**src/rtl/stopwatch_pkg.sv**
```systemverilog
// -----------------------------------------------------------------------------
// stopwatch_pkg
// Shared definitions for the two-stopwatch control sequencer:
//   - sw_state_e     : per-channel run/pause/split state encoding (3 bits)
//   - LED_*_BIT      : bit positions inside a 3-bit status LED word
//   - sw_next_state  : channel transition rule (clr > trig > split priority)
//   - sw_led_word    : builds one channel's status LED word
// -----------------------------------------------------------------------------
package stopwatch_pkg;

    typedef enum logic [2:0] {
        ST_IDLE        = 3'd0,
        ST_RUN         = 3'd1,
        ST_PAUSE       = 3'd2,
        ST_RUN_SPLIT   = 3'd3,
        ST_PAUSE_SPLIT = 3'd4
    } sw_state_e;

    localparam int unsigned LED_W         = 3;
    localparam int unsigned LED_CNT_BIT   = 0;
    localparam int unsigned LED_SPLIT_BIT = 1;
    localparam int unsigned LED_SEL_BIT   = 2;

    // Next state of one channel for the pulses steered to it this cycle.
    // Lower-priority pulses are dropped when a higher one is present.
    function automatic sw_state_e sw_next_state(input sw_state_e cur,
                                                input logic      trig,
                                                input logic      split,
                                                input logic      clr);
        sw_state_e nxt;
        nxt = cur;
        if (clr) begin
            nxt = ST_IDLE;
        end else if (trig) begin
            case (cur)
                ST_IDLE:        nxt = ST_RUN;
                ST_RUN:         nxt = ST_PAUSE;
                ST_PAUSE:       nxt = ST_RUN;
                ST_RUN_SPLIT:   nxt = ST_PAUSE_SPLIT;
                ST_PAUSE_SPLIT: nxt = ST_RUN_SPLIT;
                default:        nxt = ST_IDLE;
            endcase
        end else if (split) begin
            case (cur)
                ST_RUN:         nxt = ST_RUN_SPLIT;
                ST_RUN_SPLIT:   nxt = ST_RUN;
                ST_PAUSE_SPLIT: nxt = ST_PAUSE;
                ST_IDLE:        nxt = ST_IDLE;   // split ignored
                ST_PAUSE:       nxt = ST_PAUSE;  // split ignored
                default:        nxt = ST_IDLE;
            endcase
        end else begin
            nxt = cur;
        end
        return nxt;
    endfunction

    function automatic logic sw_is_counting(input sw_state_e s);
        return (s == ST_RUN) || (s == ST_RUN_SPLIT);
    endfunction

    function automatic logic sw_is_split(input sw_state_e s);
        return (s == ST_RUN_SPLIT) || (s == ST_PAUSE_SPLIT);
    endfunction

    function automatic logic sw_is_paused(input sw_state_e s);
        return (s == ST_PAUSE) || (s == ST_PAUSE_SPLIT);
    endfunction

    // Status LEDs: [0] counting, or blink phase while paused; [1] split; [2] selected.
    function automatic logic [LED_W-1:0] sw_led_word(input sw_state_e s,
                                                     input logic      selected,
                                                     input logic      blink);
        logic [LED_W-1:0] w;
        w                = {LED_W{1'b0}};
        w[LED_CNT_BIT]   = sw_is_counting(s) | (sw_is_paused(s) & blink);
        w[LED_SPLIT_BIT] = sw_is_split(s);
        w[LED_SEL_BIT]   = selected;
        return w;
    endfunction

endpackage

```
**src/rtl/sw_channel_fsm.sv**
```systemverilog
// -----------------------------------------------------------------------------
// sw_channel_fsm
// One stopwatch channel: state register plus registered count/split/clear
// decode. Pulses arriving here have already been steered to this channel.
// Ports:
//   clk, reset        clock, synchronous active-low reset
//   i_trig/i_split/i_clr  steered one-cycle pulses
//   o_state_nxt       state the channel moves to at this edge (for LED register)
//   o_count_enabled   registered: RUN or RUN_SPLIT
//   o_split           registered: RUN_SPLIT or PAUSE_SPLIT
//   o_init_regs       registered: high during reset and for one cycle after clr
// -----------------------------------------------------------------------------
module sw_channel_fsm
    import stopwatch_pkg::*;
(
    input  logic      clk,
    input  logic      reset,
    input  logic      i_trig,
    input  logic      i_split,
    input  logic      i_clr,
    output sw_state_e o_state_nxt,
    output logic      o_count_enabled,
    output logic      o_split,
    output logic      o_init_regs
);

    sw_state_e r_state;
    sw_state_e w_state_nxt;

    assign w_state_nxt = sw_next_state(r_state, i_trig, i_split, i_clr);
    assign o_state_nxt = w_state_nxt;

    // Channel state and its outputs, all registered from the next-state decode.
    always_ff @(posedge clk) begin
        if (!reset) begin
            r_state         <= ST_IDLE;
            o_count_enabled <= 1'b0;
            o_split         <= 1'b0;
            o_init_regs     <= 1'b1;
        end else begin
            r_state         <= w_state_nxt;
            o_count_enabled <= sw_is_counting(w_state_nxt);
            o_split         <= sw_is_split(w_state_nxt);
            o_init_regs     <= i_clr;
        end
    end

endmodule

```
**src/rtl/dual_sw_scheduler.sv**
```systemverilog
// -----------------------------------------------------------------------------
// dual_sw_scheduler
// Control sequencer for the two-stopwatch display. Routes debounced trig/split/
// clr pulses to the selected stopwatch channel, keeps the selection register,
// the shared paused-indicator blink counter and the status LED registers.
// Parameters:
//   SEL_RESET   selection after reset (0 = RHS, 1 = LHS)
//   BLINK_HALF  blink half-period in clk cycles
// Configuration macro:
//   SW_TOGGLE_LOCK_EN  when defined, toggle is ignored while the selected
//                      channel holds a split reading
// Ports:
//   clk, reset                     clock, synchronous active-low reset
//   trig, split, clr, toggle       one-cycle debounced button pulses
//   sel                            current selection (0 = RHS, 1 = LHS)
//   init_regs_left/right           counter clear pulses
//   count_enabled_left/right       counter enables
//   split_left/right               display freeze lines
//   led_left/right[2:0]            [0] counting/blink, [1] split, [2] selected
// -----------------------------------------------------------------------------
module dual_sw_scheduler
    import stopwatch_pkg::*;
#(
    parameter logic        SEL_RESET  = 1'b0,
    parameter int unsigned BLINK_HALF = 50_000_000
) (
    input  logic             clk,
    input  logic             reset,
    input  logic             trig,
    input  logic             split,
    input  logic             clr,
    input  logic             toggle,
    output logic             sel,
    output logic             init_regs_left,
    output logic             init_regs_right,
    output logic             count_enabled_left,
    output logic             count_enabled_right,
    output logic             split_left,
    output logic             split_right,
    output logic [LED_W-1:0] led_left,
    output logic [LED_W-1:0] led_right
);

    localparam int unsigned          BLINK_W    = (BLINK_HALF > 1) ? $clog2(BLINK_HALF) : 1;
    localparam logic [BLINK_W-1:0]   BLINK_LAST = BLINK_W'(BLINK_HALF - 1);

    logic               r_sel;
    logic [BLINK_W-1:0] r_blink_cnt;
    logic               r_blink;
    logic [LED_W-1:0]   r_led_left;
    logic [LED_W-1:0]   r_led_right;

    logic               w_toggle_ok;
    logic               w_sel_nxt;
    logic               w_blink_wrap;
    logic               w_blink_nxt;
    sw_state_e          w_left_nxt;
    sw_state_e          w_right_nxt;

    // Events go to the selection held before this edge, even if toggle flips it now.
    sw_channel_fsm u_fsm_left (
        .clk             (clk),
        .reset           (reset),
        .i_trig          (trig  &  r_sel),
        .i_split         (split &  r_sel),
        .i_clr           (clr   &  r_sel),
        .o_state_nxt     (w_left_nxt),
        .o_count_enabled (count_enabled_left),
        .o_split         (split_left),
        .o_init_regs     (init_regs_left)
    );

    sw_channel_fsm u_fsm_right (
        .clk             (clk),
        .reset           (reset),
        .i_trig          (trig  & ~r_sel),
        .i_split         (split & ~r_sel),
        .i_clr           (clr   & ~r_sel),
        .o_state_nxt     (w_right_nxt),
        .o_count_enabled (count_enabled_right),
        .o_split         (split_right),
        .o_init_regs     (init_regs_right)
    );

`ifdef SW_TOGGLE_LOCK_EN
    // The registered split line tells whether the selected channel is frozen.
    assign w_toggle_ok = toggle & ~(r_sel ? split_left : split_right);
`else
    assign w_toggle_ok = toggle;
`endif

    assign w_sel_nxt    = r_sel ^ w_toggle_ok;
    assign w_blink_wrap = (r_blink_cnt == BLINK_LAST);
    assign w_blink_nxt  = w_blink_wrap ? ~r_blink : r_blink;

    // Selection, shared blink counter and LED words built from next-edge values.
    always_ff @(posedge clk) begin
        if (!reset) begin
            r_sel       <= SEL_RESET;
            r_blink_cnt <= {BLINK_W{1'b0}};
            r_blink     <= 1'b0;
            r_led_left  <= sw_led_word(ST_IDLE, SEL_RESET, 1'b0);
            r_led_right <= sw_led_word(ST_IDLE, ~SEL_RESET, 1'b0);
        end else begin
            r_sel       <= w_sel_nxt;
            r_blink_cnt <= w_blink_wrap ? {BLINK_W{1'b0}} : (r_blink_cnt + BLINK_W'(1));
            r_blink     <= w_blink_nxt;
            r_led_left  <= sw_led_word(w_left_nxt, w_sel_nxt, w_blink_nxt);
            r_led_right <= sw_led_word(w_right_nxt, ~w_sel_nxt, w_blink_nxt);
        end
    end

    assign sel       = r_sel;
    assign led_left  = r_led_left;
    assign led_right = r_led_right;

endmodule

```
**config.mk**
```make
export PLATFORM = asap7
export DESIGN_NAME = dual_sw_scheduler
export DESIGN_NICKNAME = d
export VERILOG_FILES = /design/src/rtl/stopwatch_pkg.sv /design/src/rtl/sw_channel_fsm.sv /design/src/rtl/dual_sw_scheduler.sv
export SDC_FILE = /design/constraint.sdc
export NUM_CORES = 1
export LEC_CHECK = 0
export BUFFER_PORTS_ARGS = -buffer_cell BUFx4_ASAP7_75t_R
export CAP_MARGIN = 40
export CORE_ASPECT_RATIO = 1.1
export CORE_MARGIN = 1
export CORE_UTILIZATION = 45
export CORNER = TC
export DETAILED_ROUTE_END_ITERATION = 6
export GPL_TIMING_DRIVEN = 0
export PLACE_DENSITY_LB_ADDON = 0.12
export SLEW_MARGIN = 10
export SYNTH_ARGS = -nofsm -noshare
export SYNTH_HDL_FRONTEND = slang
export SYNTH_SLANG_ARGS = --single-unit
```
**constraint.sdc**
```tcl
# times in ps, capacitances in fF
create_clock -name clk -period 583 [get_ports clk]
set_input_delay 58.3 -clock clk [delete_from_list [all_inputs] [get_ports clk]]
set_output_delay 58.3 -clock clk [all_outputs]
set_load 3 [all_outputs]
```
==> impl_metrics.py, run 1 <==
metrics = {
    "run_status": {
        "status": "complete, no violations",
    },
    "routing": {
        "routed-via-count": 1788,
        "wl_m2_um": 189,
        "m3_wirelength_um": 186,
        "ant_nets": 0,
        "dr_wl_m4_um": 33,
        "first_pass_iters": 2,
        "wl_per_cell_um": 1.37,
        "avgViaCountPerCell": 5.86,
        "detail_route.wirelength_um": 419,
        "route.detailed.drc": 0,
        "first_iter_violations": 25,
        "routed.top_layer": "M5",
    },
    "global_routing": {
        "grt_start_max_net_pins": 14,
        "grt-ovfl-total": 0,
        "grt.total_usage_pct": 5.53,
        "grt_pass1_vias": 1704,
        "grt_pass1_wl_um": 722,
    },
    "worst_setup_path": {
        "critPathLaunch": "r_blink_cnt[0]",
        "critical_path_required_ps": 626,
        "crit_top_cell": "OR5x1",
        "worst_path_largest_cell_delay_ps": 76,
        "slowest_stage": "DFFHQNx1",
        "crit_family": "simple AND/OR/NAND/NOR gates",
        "crit_path_end_kind": "flop",
        "startpoint_type": "flop",
        "crit_fanout": 8,
        "r2r_start": "r_blink_cnt[0]",
        "critical_path.cell_chain": "OR5x1 -> OR4x1 -> OR5x1 -> BUFx3 -> OR3x1 -> XOR2x2 -> AND2x4",
        "arrival_ps": 430,
        "crit_type": "reg -> reg",
        "critPathBufInv": 1,
    },
    "yosys": {
        "synth-seq-cells": 43,
        "ys_types": 26,
        "synth_area_sq_um": 28.4,
        "yosysSeqAreaShare_pct": 44.1,
        "synth_cells": 220,
        "synth_ff_type": "DFFHQNx1",
        "synth-async-reset-ratio_pct": 0,
        "ys_top_cells_by_count": "DFFHQNx1, INVx1, AND3x1, AND2x2, NAND2x1",
        "synth_top_area_share_pct": 44.1,
        "yosys.area.top_type": "DFFHQNx1",
        "synth_area_leaders": "DFFHQNx1, AND3x1, AND2x2",
        "yosysMostFrequentCell": "DFFHQNx1",
        "synth.avg_cell_area_sq_um": 0.129,
        "syn_nets": 226,
        "yosys_warnings": 1,
    },
    "run": {
        "cap_violations": 0,
    },
    "layout": {
        "fin_util_pct": 53.8,
        "diodes": 0,
        "n_fill_cell": 343,
        "multiInputGateArea_sq_um": 14.1,
        "final_nets": 250,
        "syn_to_final_growth_pct": 14.9,
        "seq_area_sq_um": 12.5,
        "drive_gt1_share_pct": 32.2,
    },
    "floorplanning": {
        "fp.dieW_um": 9.58,
        "rows": 30,
        "core_region_area_sq_um": 60.8,
        "die_y_um": 10.3,
        "initial_core_util_pct": 46.8,
        "dieArea_sq_um": 99.0,
        "num_io_pins": 19,
    },
    "clock_tree": {
        "cts_root_buf": "BUFx2",
        "cts.path.max_buffers": 2,
        "cts_buffers": 5,
        "clkTransAtPathRegs_ps": 39,
        "holdBufCountCts": 0,
        "cts.sinks": 43,
        "htree_levels": 2,
        "post-cts-setup-buffers": 0,
        "cts_resized": 0,
        "insertion_delay_ps": 56,
        "cts_tree": "done",
    },
    "sta": {
        "min_period_ps": 386,
        "setup_violations": 0,
        "post-route-period-util_pct": 66.2,
        "finalHoldViolCount": 0,
        "slew_headroom_pct": 80.9,
        "setup_tns_ps": 0,
        "fmax_ghz": 2.59,
        "skew_ps": 5.76,
        "tightest_slew_ps": 61.0,
        "rsz0062_at_grt": "no",
        "slew_viol_final": 0,
    },
    "worst_hold_path": {
        "hp-class": "in -> reg",
        "hp-start": "toggle",
    },
    "placed_design": {
        "dpl.hpwl_um": 310,
        "gp_congestion": 0.515,
        "numPortBuffers": 17,
    },
    "pwr": {
        "power_density_nw_per_um2": 4830,
        "p_leak_nw": 29.5,
        "total_power_mw": 0.158,
        "ir_drop_v": 0.00102,
    },
}
==> routing by layer <==
layer	vias up	track usage, %
M6	0	0
M5	0	1.55
M2	930	13.4
M4	10	2.68
M3	63	9.66
M1	785	-
M7	-	0
==> cell usage in the layout, fill, tap and decap left out, drive strengths merged, types with 7 or more instances in the layout <==
master  count
NOR2       10
OR3        11
NAND2      17
BUF        33
AND2       19
AO21        7
OR2        10
DFFHQN     43
INV        27
OAI21       7
OR4         8
AND3       21
==> layout make-up <==
type	count	area share, %
Clock inverter	1	0.223
Buffer	9	2.05
Inverter	26	3.48
Tap cell	60	5.35
Sequential cell	43	38.4
Multi-Input combinational cell	142	43.1
Timing Repair Buffer	17	5.31
Clock buffer	7	2.10
==> kinds of logic (layout without fill, tap and decap cells) <==
kind of cell / after synthesis / count (layout) / synth area share (%)
compound gates: 32 / 32 / 12.7
xor+xnor: 6 / 6 / 3.38
buf+inv: 35 / 60 / 6.36
flops: 43 / 43 / 44.1
simple gates: 104 / 104 / 33.5
==> worst reg2reg max path, stage delays in order (launching register included) <==
cell,delay (ps)
DFFHQNx1,76
OR5x1,63
OR4x1,59
OR5x1,52
BUFx3,27
OR3x1,40
XOR2x2,39
AND2x4,18
==> sequential cells by signal, summed over array words and instances (netlist names) <==
name                         flops
r_blink_cnt                     26
led_right                        3
u_fsm_left.r_state               3
u_fsm_right.r_state              3
led_left                         2
r_blink                          1
sel                              1
u_fsm_left.o_count_enabled       1
u_fsm_left.o_init_regs           1
u_fsm_right.o_count_enabled      1
u_fsm_right.o_init_regs          1
==> where the power goes <==
part,internal (mW),switching [mW],total (mW)
sequential,0.0895,0.00169,0.0912
clock,0.0197,0.0285,0.0482
combinational,0.00906,0.00923,0.0183
==> per-stage QoR <==
stage | cells | setup slack, ps | hold WS [ps] | instance area [sq um]
after detailed placement | 297 | 205 | 56.4 | 31.9
after floorplan | 220 | 223 | 53.6 | 28.4
after global routing | 305 | 187 | 47.7 | 32.7
after CTS | 305 | 196 | 48.1 | 32.7
final | 305 | 197 | 48.5 | 32.7
after global placement | 297 | 207 | 55.7 | 31.9
==> path summary, 6_finish.rpt <==
kind,end,slack [ps],depth (start not counted)
worst max-delay path,r_blink_cnt[19],197,7
worst min-delay path,led_right[2],48,4
worst max register to register,r_blink_cnt[19],197,7
worst min register to register,r_blink_cnt[22],56,1
(Power assumes the default switching activity.)
==> run 2: changes to the inputs <==
clock period = 340 ps   (was 583 ps; I/O delays follow)
==> run 2 against run 1 <==
Compared with the run above: the flow now finishes with violations (setup timing); highest routed layer unchanged; cell count rose by 3.6%; clock skew rose by 1.2 ps; sequential power rose by 71%; setup slack got worse by 200 ps; combinational power rose by 81%; largest power group unchanged; sequential share of layout area fell by 1.9 points; critical endpoint unchanged; utilization rose by 2.7 points.
==> impl_metrics.py, run 2 (same netlist as run 1, synthesis figures left out) <==
metrics = {
    "run_status": {
        "status": "complete, but fails checks",
        "failed_checks": "setup timing",
    },
    "clock_tree": {
        "cts_root_buf": "BUFx2",
        "htree_levels": 2,
        "cts.path.max_buffers": 2,
        "clkTransAtPathRegs_ps": 44,
        "cts_tree": "done",
        "insertion_delay_ps": 57,
        "cts.sinks": 43,
        "cts_buffers": 5,
    },
    "pwr": {
        "ir_drop_v": 0.00366,
        "p_clk_share_pct": 42.0,
        "p_sw_mw": 0.0700,
        "internal-power_mw": 0.255,
        "p_leak_nw": 32.9,
        "power.share.sequential_pct": 47.9,
        "p_comb_share_pct": 10.2,
        "power_density_nw_per_um2": 9470,
        "switching_share_pct": 21.5,
    },
    "sta": {
        "tightest_slew_ps": 56.3,
        "slew_viol_final": 0,
        "slew_headroom_pct": 82.4,
        "finalHoldViolCount": 0,
        "post-route-period-util_pct": 102,
        "min_period_ps": 346,
        "setup_ws_ps": -5.62,
        "fmax_ghz": 2.89,
        "skew_ps": 6.94,
        "rsz0062_at_grt": "yes",
        "setup_violations": 1,
    },
    "placed_design": {
        "dpl.hpwl_um": 308,
        "numPortBuffers": 17,
        "dp_slack_ps": -37.9,
        "gp_congestion": 0.509,
    },
    "worst_hold_path": {
        "hp-start": "toggle",
        "min_path_cells": 4,
        "hp-class": "in -> reg",
        "min_to": "led_right[2]",
    },
    "routing": {
        "avgViaCountPerCell": 5.91,
        "routed-via-count": 1868,
        "first_pass_iters": 3,
        "ant_nets": 0,
        "detail_route.wirelength_um": 436,
        "first_iter_violations": 36,
        "route.detailed.drc": 0,
        "wl_per_cell_um": 1.38,
    },
    "layout": {
        "seq_area_sq_um": 12.5,
        "n_fill_cell": 334,
        "drive_gt1_share_pct": 35.5,
        "largest_register_ffs": 26,
        "syn_to_final_growth_pct": 20.8,
        "fin_util_pct": 56.5,
        "final_common_cell": "DFFHQNx1",
        "diodes": 0,
        "multiInputGateArea_sq_um": 14.1,
        "final_cell_mix": "DFFHQNx1, INVx1, AND3x1",
        "final_nets": 261,
        "top_register": "r_blink_cnt",
    },
    "floorplanning": {
        "core_region_area_sq_um": 60.8,
        "die_y_um": 10.3,
        "rows": 30,
        "initial_core_util_pct": 46.8,
        "dieArea_sq_um": 99.0,
        "num_io_pins": 19,
        "fp.dieW_um": 9.58,
    },
    "worst_setup_path": {
        "crit_fanout": 4,
        "critical_path_required_ps": 384,
        "crit_path_end_kind": "flop",
        "reg2reg_slack_ps": -6,
        "r2r_end": "r_blink_cnt[19]",
        "crit_type": "reg -> reg",
        "startpoint_type": "flop",
        "r2r_start": "r_blink_cnt[2]",
        "reg2reg_depth": 6,
        "arrival_ps": 390,
    },
    "global_routing": {
        "grt_use_m2_pct": 13.5,
        "grt_pass1_vias": 1778,
        "grt_start_max_net_pins": 15,
        "grt_pass1_wl_um": 747,
        "busiest_layer": "M2",
        "m4_usage_pct": 2.51,
        "grt.total_usage_pct": 5.70,
        "grt-ovfl-total": 0,
        "grt_util_m3_pct": 10.3,
    },
    "run": {
        "cap_violations": 0,
    },
}
-- run 2: cell count changes in the layout (fill, tap and decap cells not counted) --
cell | previous run | this run
BUFx3 | 1 | 12
OR3x2 | 0 | 1
BUFx4f | 1 | 0
BUFx24 | 0 | 2
OR3x1 | 11 | 10
INVx3 | 1 | 0
-- run 2: worst max-delay path by stage --
stage | startpoint | to | slack (ps)
6_report | r_blink_cnt[2] | r_blink_cnt[19] | -6
5_1_grt | r_blink_cnt[2] | r_blink_cnt[19] | -16
4_1_cts | r_blink_cnt[2] | r_blink_cnt[19] | -8
3_5_place_dp | r_blink_cnt[0] | r_blink_cnt[19] | -38
3_3_place_gp | r_blink_cnt[0] | r_blink_cnt[19] | -37
2_1_floorplan | r_blink_cnt[0] | r_blink_cnt[19] | -20
-- run 2: final cells by class --
type,count,share of cell area (%)
well taps,60,5.09
inverters,26,3.31
flip-flops and latches,43,36.5
repair buffers,29,8.11
multi-input cells,142,41.1
plain buffers,8,1.70
clock buffers,8,4.20
-- run 2: timing repair --
action	4_1_cts	5_1_grt
hold endpoints to repair	0	0
pin swaps	7	6
resized for setup	0	1
hold buffers	0	0
endpoints found under the setup margin	10	7
setup buffers	9	3
-- run 2: metal layers --
metal | wire length, um | vias up | share of wire (%)
M7 | 0 | - | 0
M6 | 0 | 0 | 0
M5 | 10 | 0 | 2.3
M4 | 29 | 13 | 6.7
M3 | 203 | 56 | 47
M2 | 192 | 992 | 44
M1 | - | 807 | -
-- run 2: power by group through the flow --
stage,Clock [mW],Combinational (mW),Sequential (mW)
finish,0.136,0.0331,0.156
detailed placement,0,0.0316,0.163
global placement,0,0.0315,0.163
CTS,0.138,0.0333,0.156
floorplan,0,0.0230,0.163
global route,0.142,0.0348,0.156
-- run 2: per-stage QoR --
| stage | area (sq um) | hold WS (ps) | std cells | setup TNS, ps | power (mW) |
|---|---|---|---|---|---|
| after floorplan | 28.4 | 54.1 | 220 | -40.9 | 0.186 |
| after global placement | 31.9 | 57.3 | 297 | -150 | 0.195 |
| after detailed placement | 31.9 | 57.6 | 297 | -165 | 0.195 |
| after CTS | 34.2 | 22.9 | 314 | -7.72 | 0.327 |
| after global routing | 34.4 | 20.9 | 316 | -24.9 | 0.333 |
| final | 34.4 | 23.5 | 316 | -5.62 | 0.325 |
-- run 2: critical path: stages, from the launching register on --
cell and delay, ps:
DFFHQNx1 69, OR5x1 54, OR4x1 48, OR5x1 61, OR3x1 43, XOR2x2 39, AND2x4 18
==> run 3: changes to the inputs <==
CTS_BUF_LIST = BUFx4_ASAP7_75t_R BUFx8_ASAP7_75t_R   (was default)
==> run 3 against run 2 <==
Compared with the run above: the run still ends with setup timing unresolved; fmax rose by 1.5%; die area did not move; sequential power barely moved; first-iteration DRC count fell by 2.8%; largest cell class unchanged; critical endpoint unchanged; register-to-register slack improved by 5 ps; setup slack improved by 5.2 ps; non-clock buffer count fell by 1; clock skew fell by 2.9 ps; largest power group unchanged.
==> impl_metrics.py, run 3 (same netlist as run 1, synthesis figures left out) <==
metrics = {
    "layout": {
        "syn_to_final_growth_pct": 18.0,
        "final_common_cell": "DFFHQNx1",
        "final_cell_mix": "DFFHQNx1, INVx1, BUFx4",
        "largest_register_ffs": 26,
        "fin_util_pct": 55.2,
        "drive_gt1_share_pct": 35.3,
        "final_nets": 260,
        "diodes": 0,
        "fin_area_sq_um": 33.6,
        "top_register": "r_blink_cnt",
        "final_cells": 315,
    },
    "worst_setup_path": {
        "crit_top_cell": "OR5x1",
        "crit_type": "reg -> reg",
        "crit_path_end_kind": "flop",
        "slowest_stage": "DFFHQNx1",
        "reg2reg_depth": 6,
        "critPathBufInv": 0,
        "arrival_ps": 386,
        "r2r_end": "r_blink_cnt[19]",
        "r2r_start": "r_blink_cnt[2]",
        "reg2reg_slack_ps": -0.4,
        "crit_family": "simple AND/OR/NAND/NOR gates",
        "crit_fanout": 4,
        "worst_path_largest_cell_delay_ps": 64,
        "critical_path_required_ps": 386,
        "startpoint_type": "flop",
        "critical_path.cell_chain": "OR5x1 -> OR4x1 -> OR5x1 -> OR3x1 -> XOR2x2 -> AND2x4",
    },
    "pwr": {
        "power.share.sequential_pct": 57.8,
        "p_leak_nw": 31.5,
        "switching_share_pct": 25.8,
        "internal-power_mw": 0.201,
        "p_clk_share_pct": 30.0,
        "p_sw_mw": 0.0697,
        "p_comb_share_pct": 12.2,
        "power_density_nw_per_um2": 8050,
        "ir_drop_v": 0.00240,
    },
    "placed_design": {
        "dpl.hpwl_um": 308,
        "gp_congestion": 0.509,
        "placed_area_sq_um": 31.9,
        "placed_cells": 297,
        "numPortBuffers": 17,
    },
    "routing": {
        "wl_m2_um": 187,
        "ant_nets": 0,
        "wl_per_cell_um": 1.38,
        "first_iter_violations": 35,
        "routed-via-count": 1859,
        "route.detailed.drc": 0,
        "first_pass_iters": 3,
        "detail_route.wirelength_um": 436,
        "m3_wirelength_um": 205,
        "avgViaCountPerCell": 5.90,
        "dr_wl_m4_um": 32,
    },
    "clock_tree": {
        "cts_tree": "done",
        "holdBufCountCts": 0,
        "cts_buffers": 5,
        "clkTransAtPathRegs_ps": 27,
        "insertion_delay_ps": 58,
        "htree_levels": 2,
        "cts.sinks": 43,
        "cts_root_buf": "BUFx4",
        "cts.path.max_buffers": 2,
    },
    "sta": {
        "timing.hold.ws_ps": 26.9,
        "finalHoldViolCount": 0,
        "setup_violations": 1,
        "slew_headroom_pct": 81.9,
        "slew_viol_final": 0,
        "rsz0062_at_grt": "yes",
        "skew_ps": 4.02,
        "min_period_ps": 340,
        "fmax_ghz": 2.94,
        "tightest_slew_ps": 57.8,
        "setup_ws_ps": -0.393,
        "post-route-period-util_pct": 100,
    },
    "floorplanning": {
        "dieArea_sq_um": 99.0,
        "num_io_pins": 19,
        "fp.dieW_um": 9.58,
        "die_y_um": 10.3,
        "rows": 30,
        "core_region_area_sq_um": 60.8,
        "initial_core_util_pct": 46.8,
    },
    "run": {
        "cap_violations": 0,
    },
    "global_routing": {
        "grt.total_usage_pct": 5.72,
        "grt-ovfl-total": 0,
        "grt_pass1_vias": 1783,
        "grt_pass1_wl_um": 747,
        "grt_start_max_net_pins": 15,
    },
    "worst_hold_path": {
        "hp-start": "toggle",
        "hp-class": "in -> reg",
        "min_to": "led_right[2]",
        "min_path_cells": 4,
    },
    "run_status": {
        "failed_checks": "setup timing",
        "status": "complete, but fails checks",
    },
}
## run 3: cell types whose count changed in the layout (fill, tap and decap cells not counted)
cell    change
BUFx24      -2
BUFx4       +5
BUFx3       -1
BUFx10      -1
INVx2       +1
INVx4       +2
BUFx2       -5
## run 3: metal layers
metal | global-route usage (%) | part of all wire, %
M7 | 0 | 0
M6 | 0 | 0
M5 | 1.76 | 2.3
M4 | 2.51 | 7.3
M3 | 10.4 | 47
M2 | 13.5 | 43
## run 3: worst max-delay path by stage
stage,slack (ps),start,to,cells past startpoint
6_report,-0.4,r_blink_cnt[2],r_blink_cnt[19],6
5_1_grt,-9,r_blink_cnt[2],r_blink_cnt[19],6
4_1_cts,-2,r_blink_cnt[2],r_blink_cnt[19],7
3_5_place_dp,-38,r_blink_cnt[0],r_blink_cnt[19],7
3_3_place_gp,-37,r_blink_cnt[0],r_blink_cnt[19],7
2_1_floorplan,-20,r_blink_cnt[0],r_blink_cnt[19],7
## run 3: stage by stage
step	total power, mW	setup TNS [ps]	setup WS (ps)
global route	0.279	-9.30	-9.30
finish	0.270	-0.393	-0.393
detailed placement	0.195	-165	-37.9
CTS	0.273	-2.00	-2.00
global placement	0.195	-150	-36.9
floorplan	0.186	-40.9	-20.3
## run 3: final cells by class
type,instances,area (sq um)
clock inverters,3,0.233
repair buffers,28,2.70
plain buffers,8,0.583
clock buffers,5,0.510
fillers,339,27.2
inverters,26,1.14
well taps,60,1.75
flip-flops and latches,43,12.5
multi-input cells,142,14.1
## run 3: power groups by stage
stage / sequential [mW] / combinational, mW / clock, mW
6_report: 0.156 / 0.0330 / 0.0811
5_1_grt: 0.156 / 0.0348 / 0.0877
4_1_cts: 0.156 / 0.0333 / 0.0834
3_5_place_dp: 0.163 / 0.0316 / 0
3_3_place_gp: 0.163 / 0.0315 / 0
2_1_floorplan: 0.163 / 0.0230 / 0
## run 3: worst min-delay path: stages
cell and delay (ps):
BUFx4 19, XNOR2x2 21, AND2x2 19, INVx1 7
## run 3: what timing repair did
item,4_1_cts,5_1_grt
gates resized for setup,0,1
hold endpoints to repair,0,0
pin swaps,5,7
setup buffers,8,3
endpoints found under the setup margin,9,6
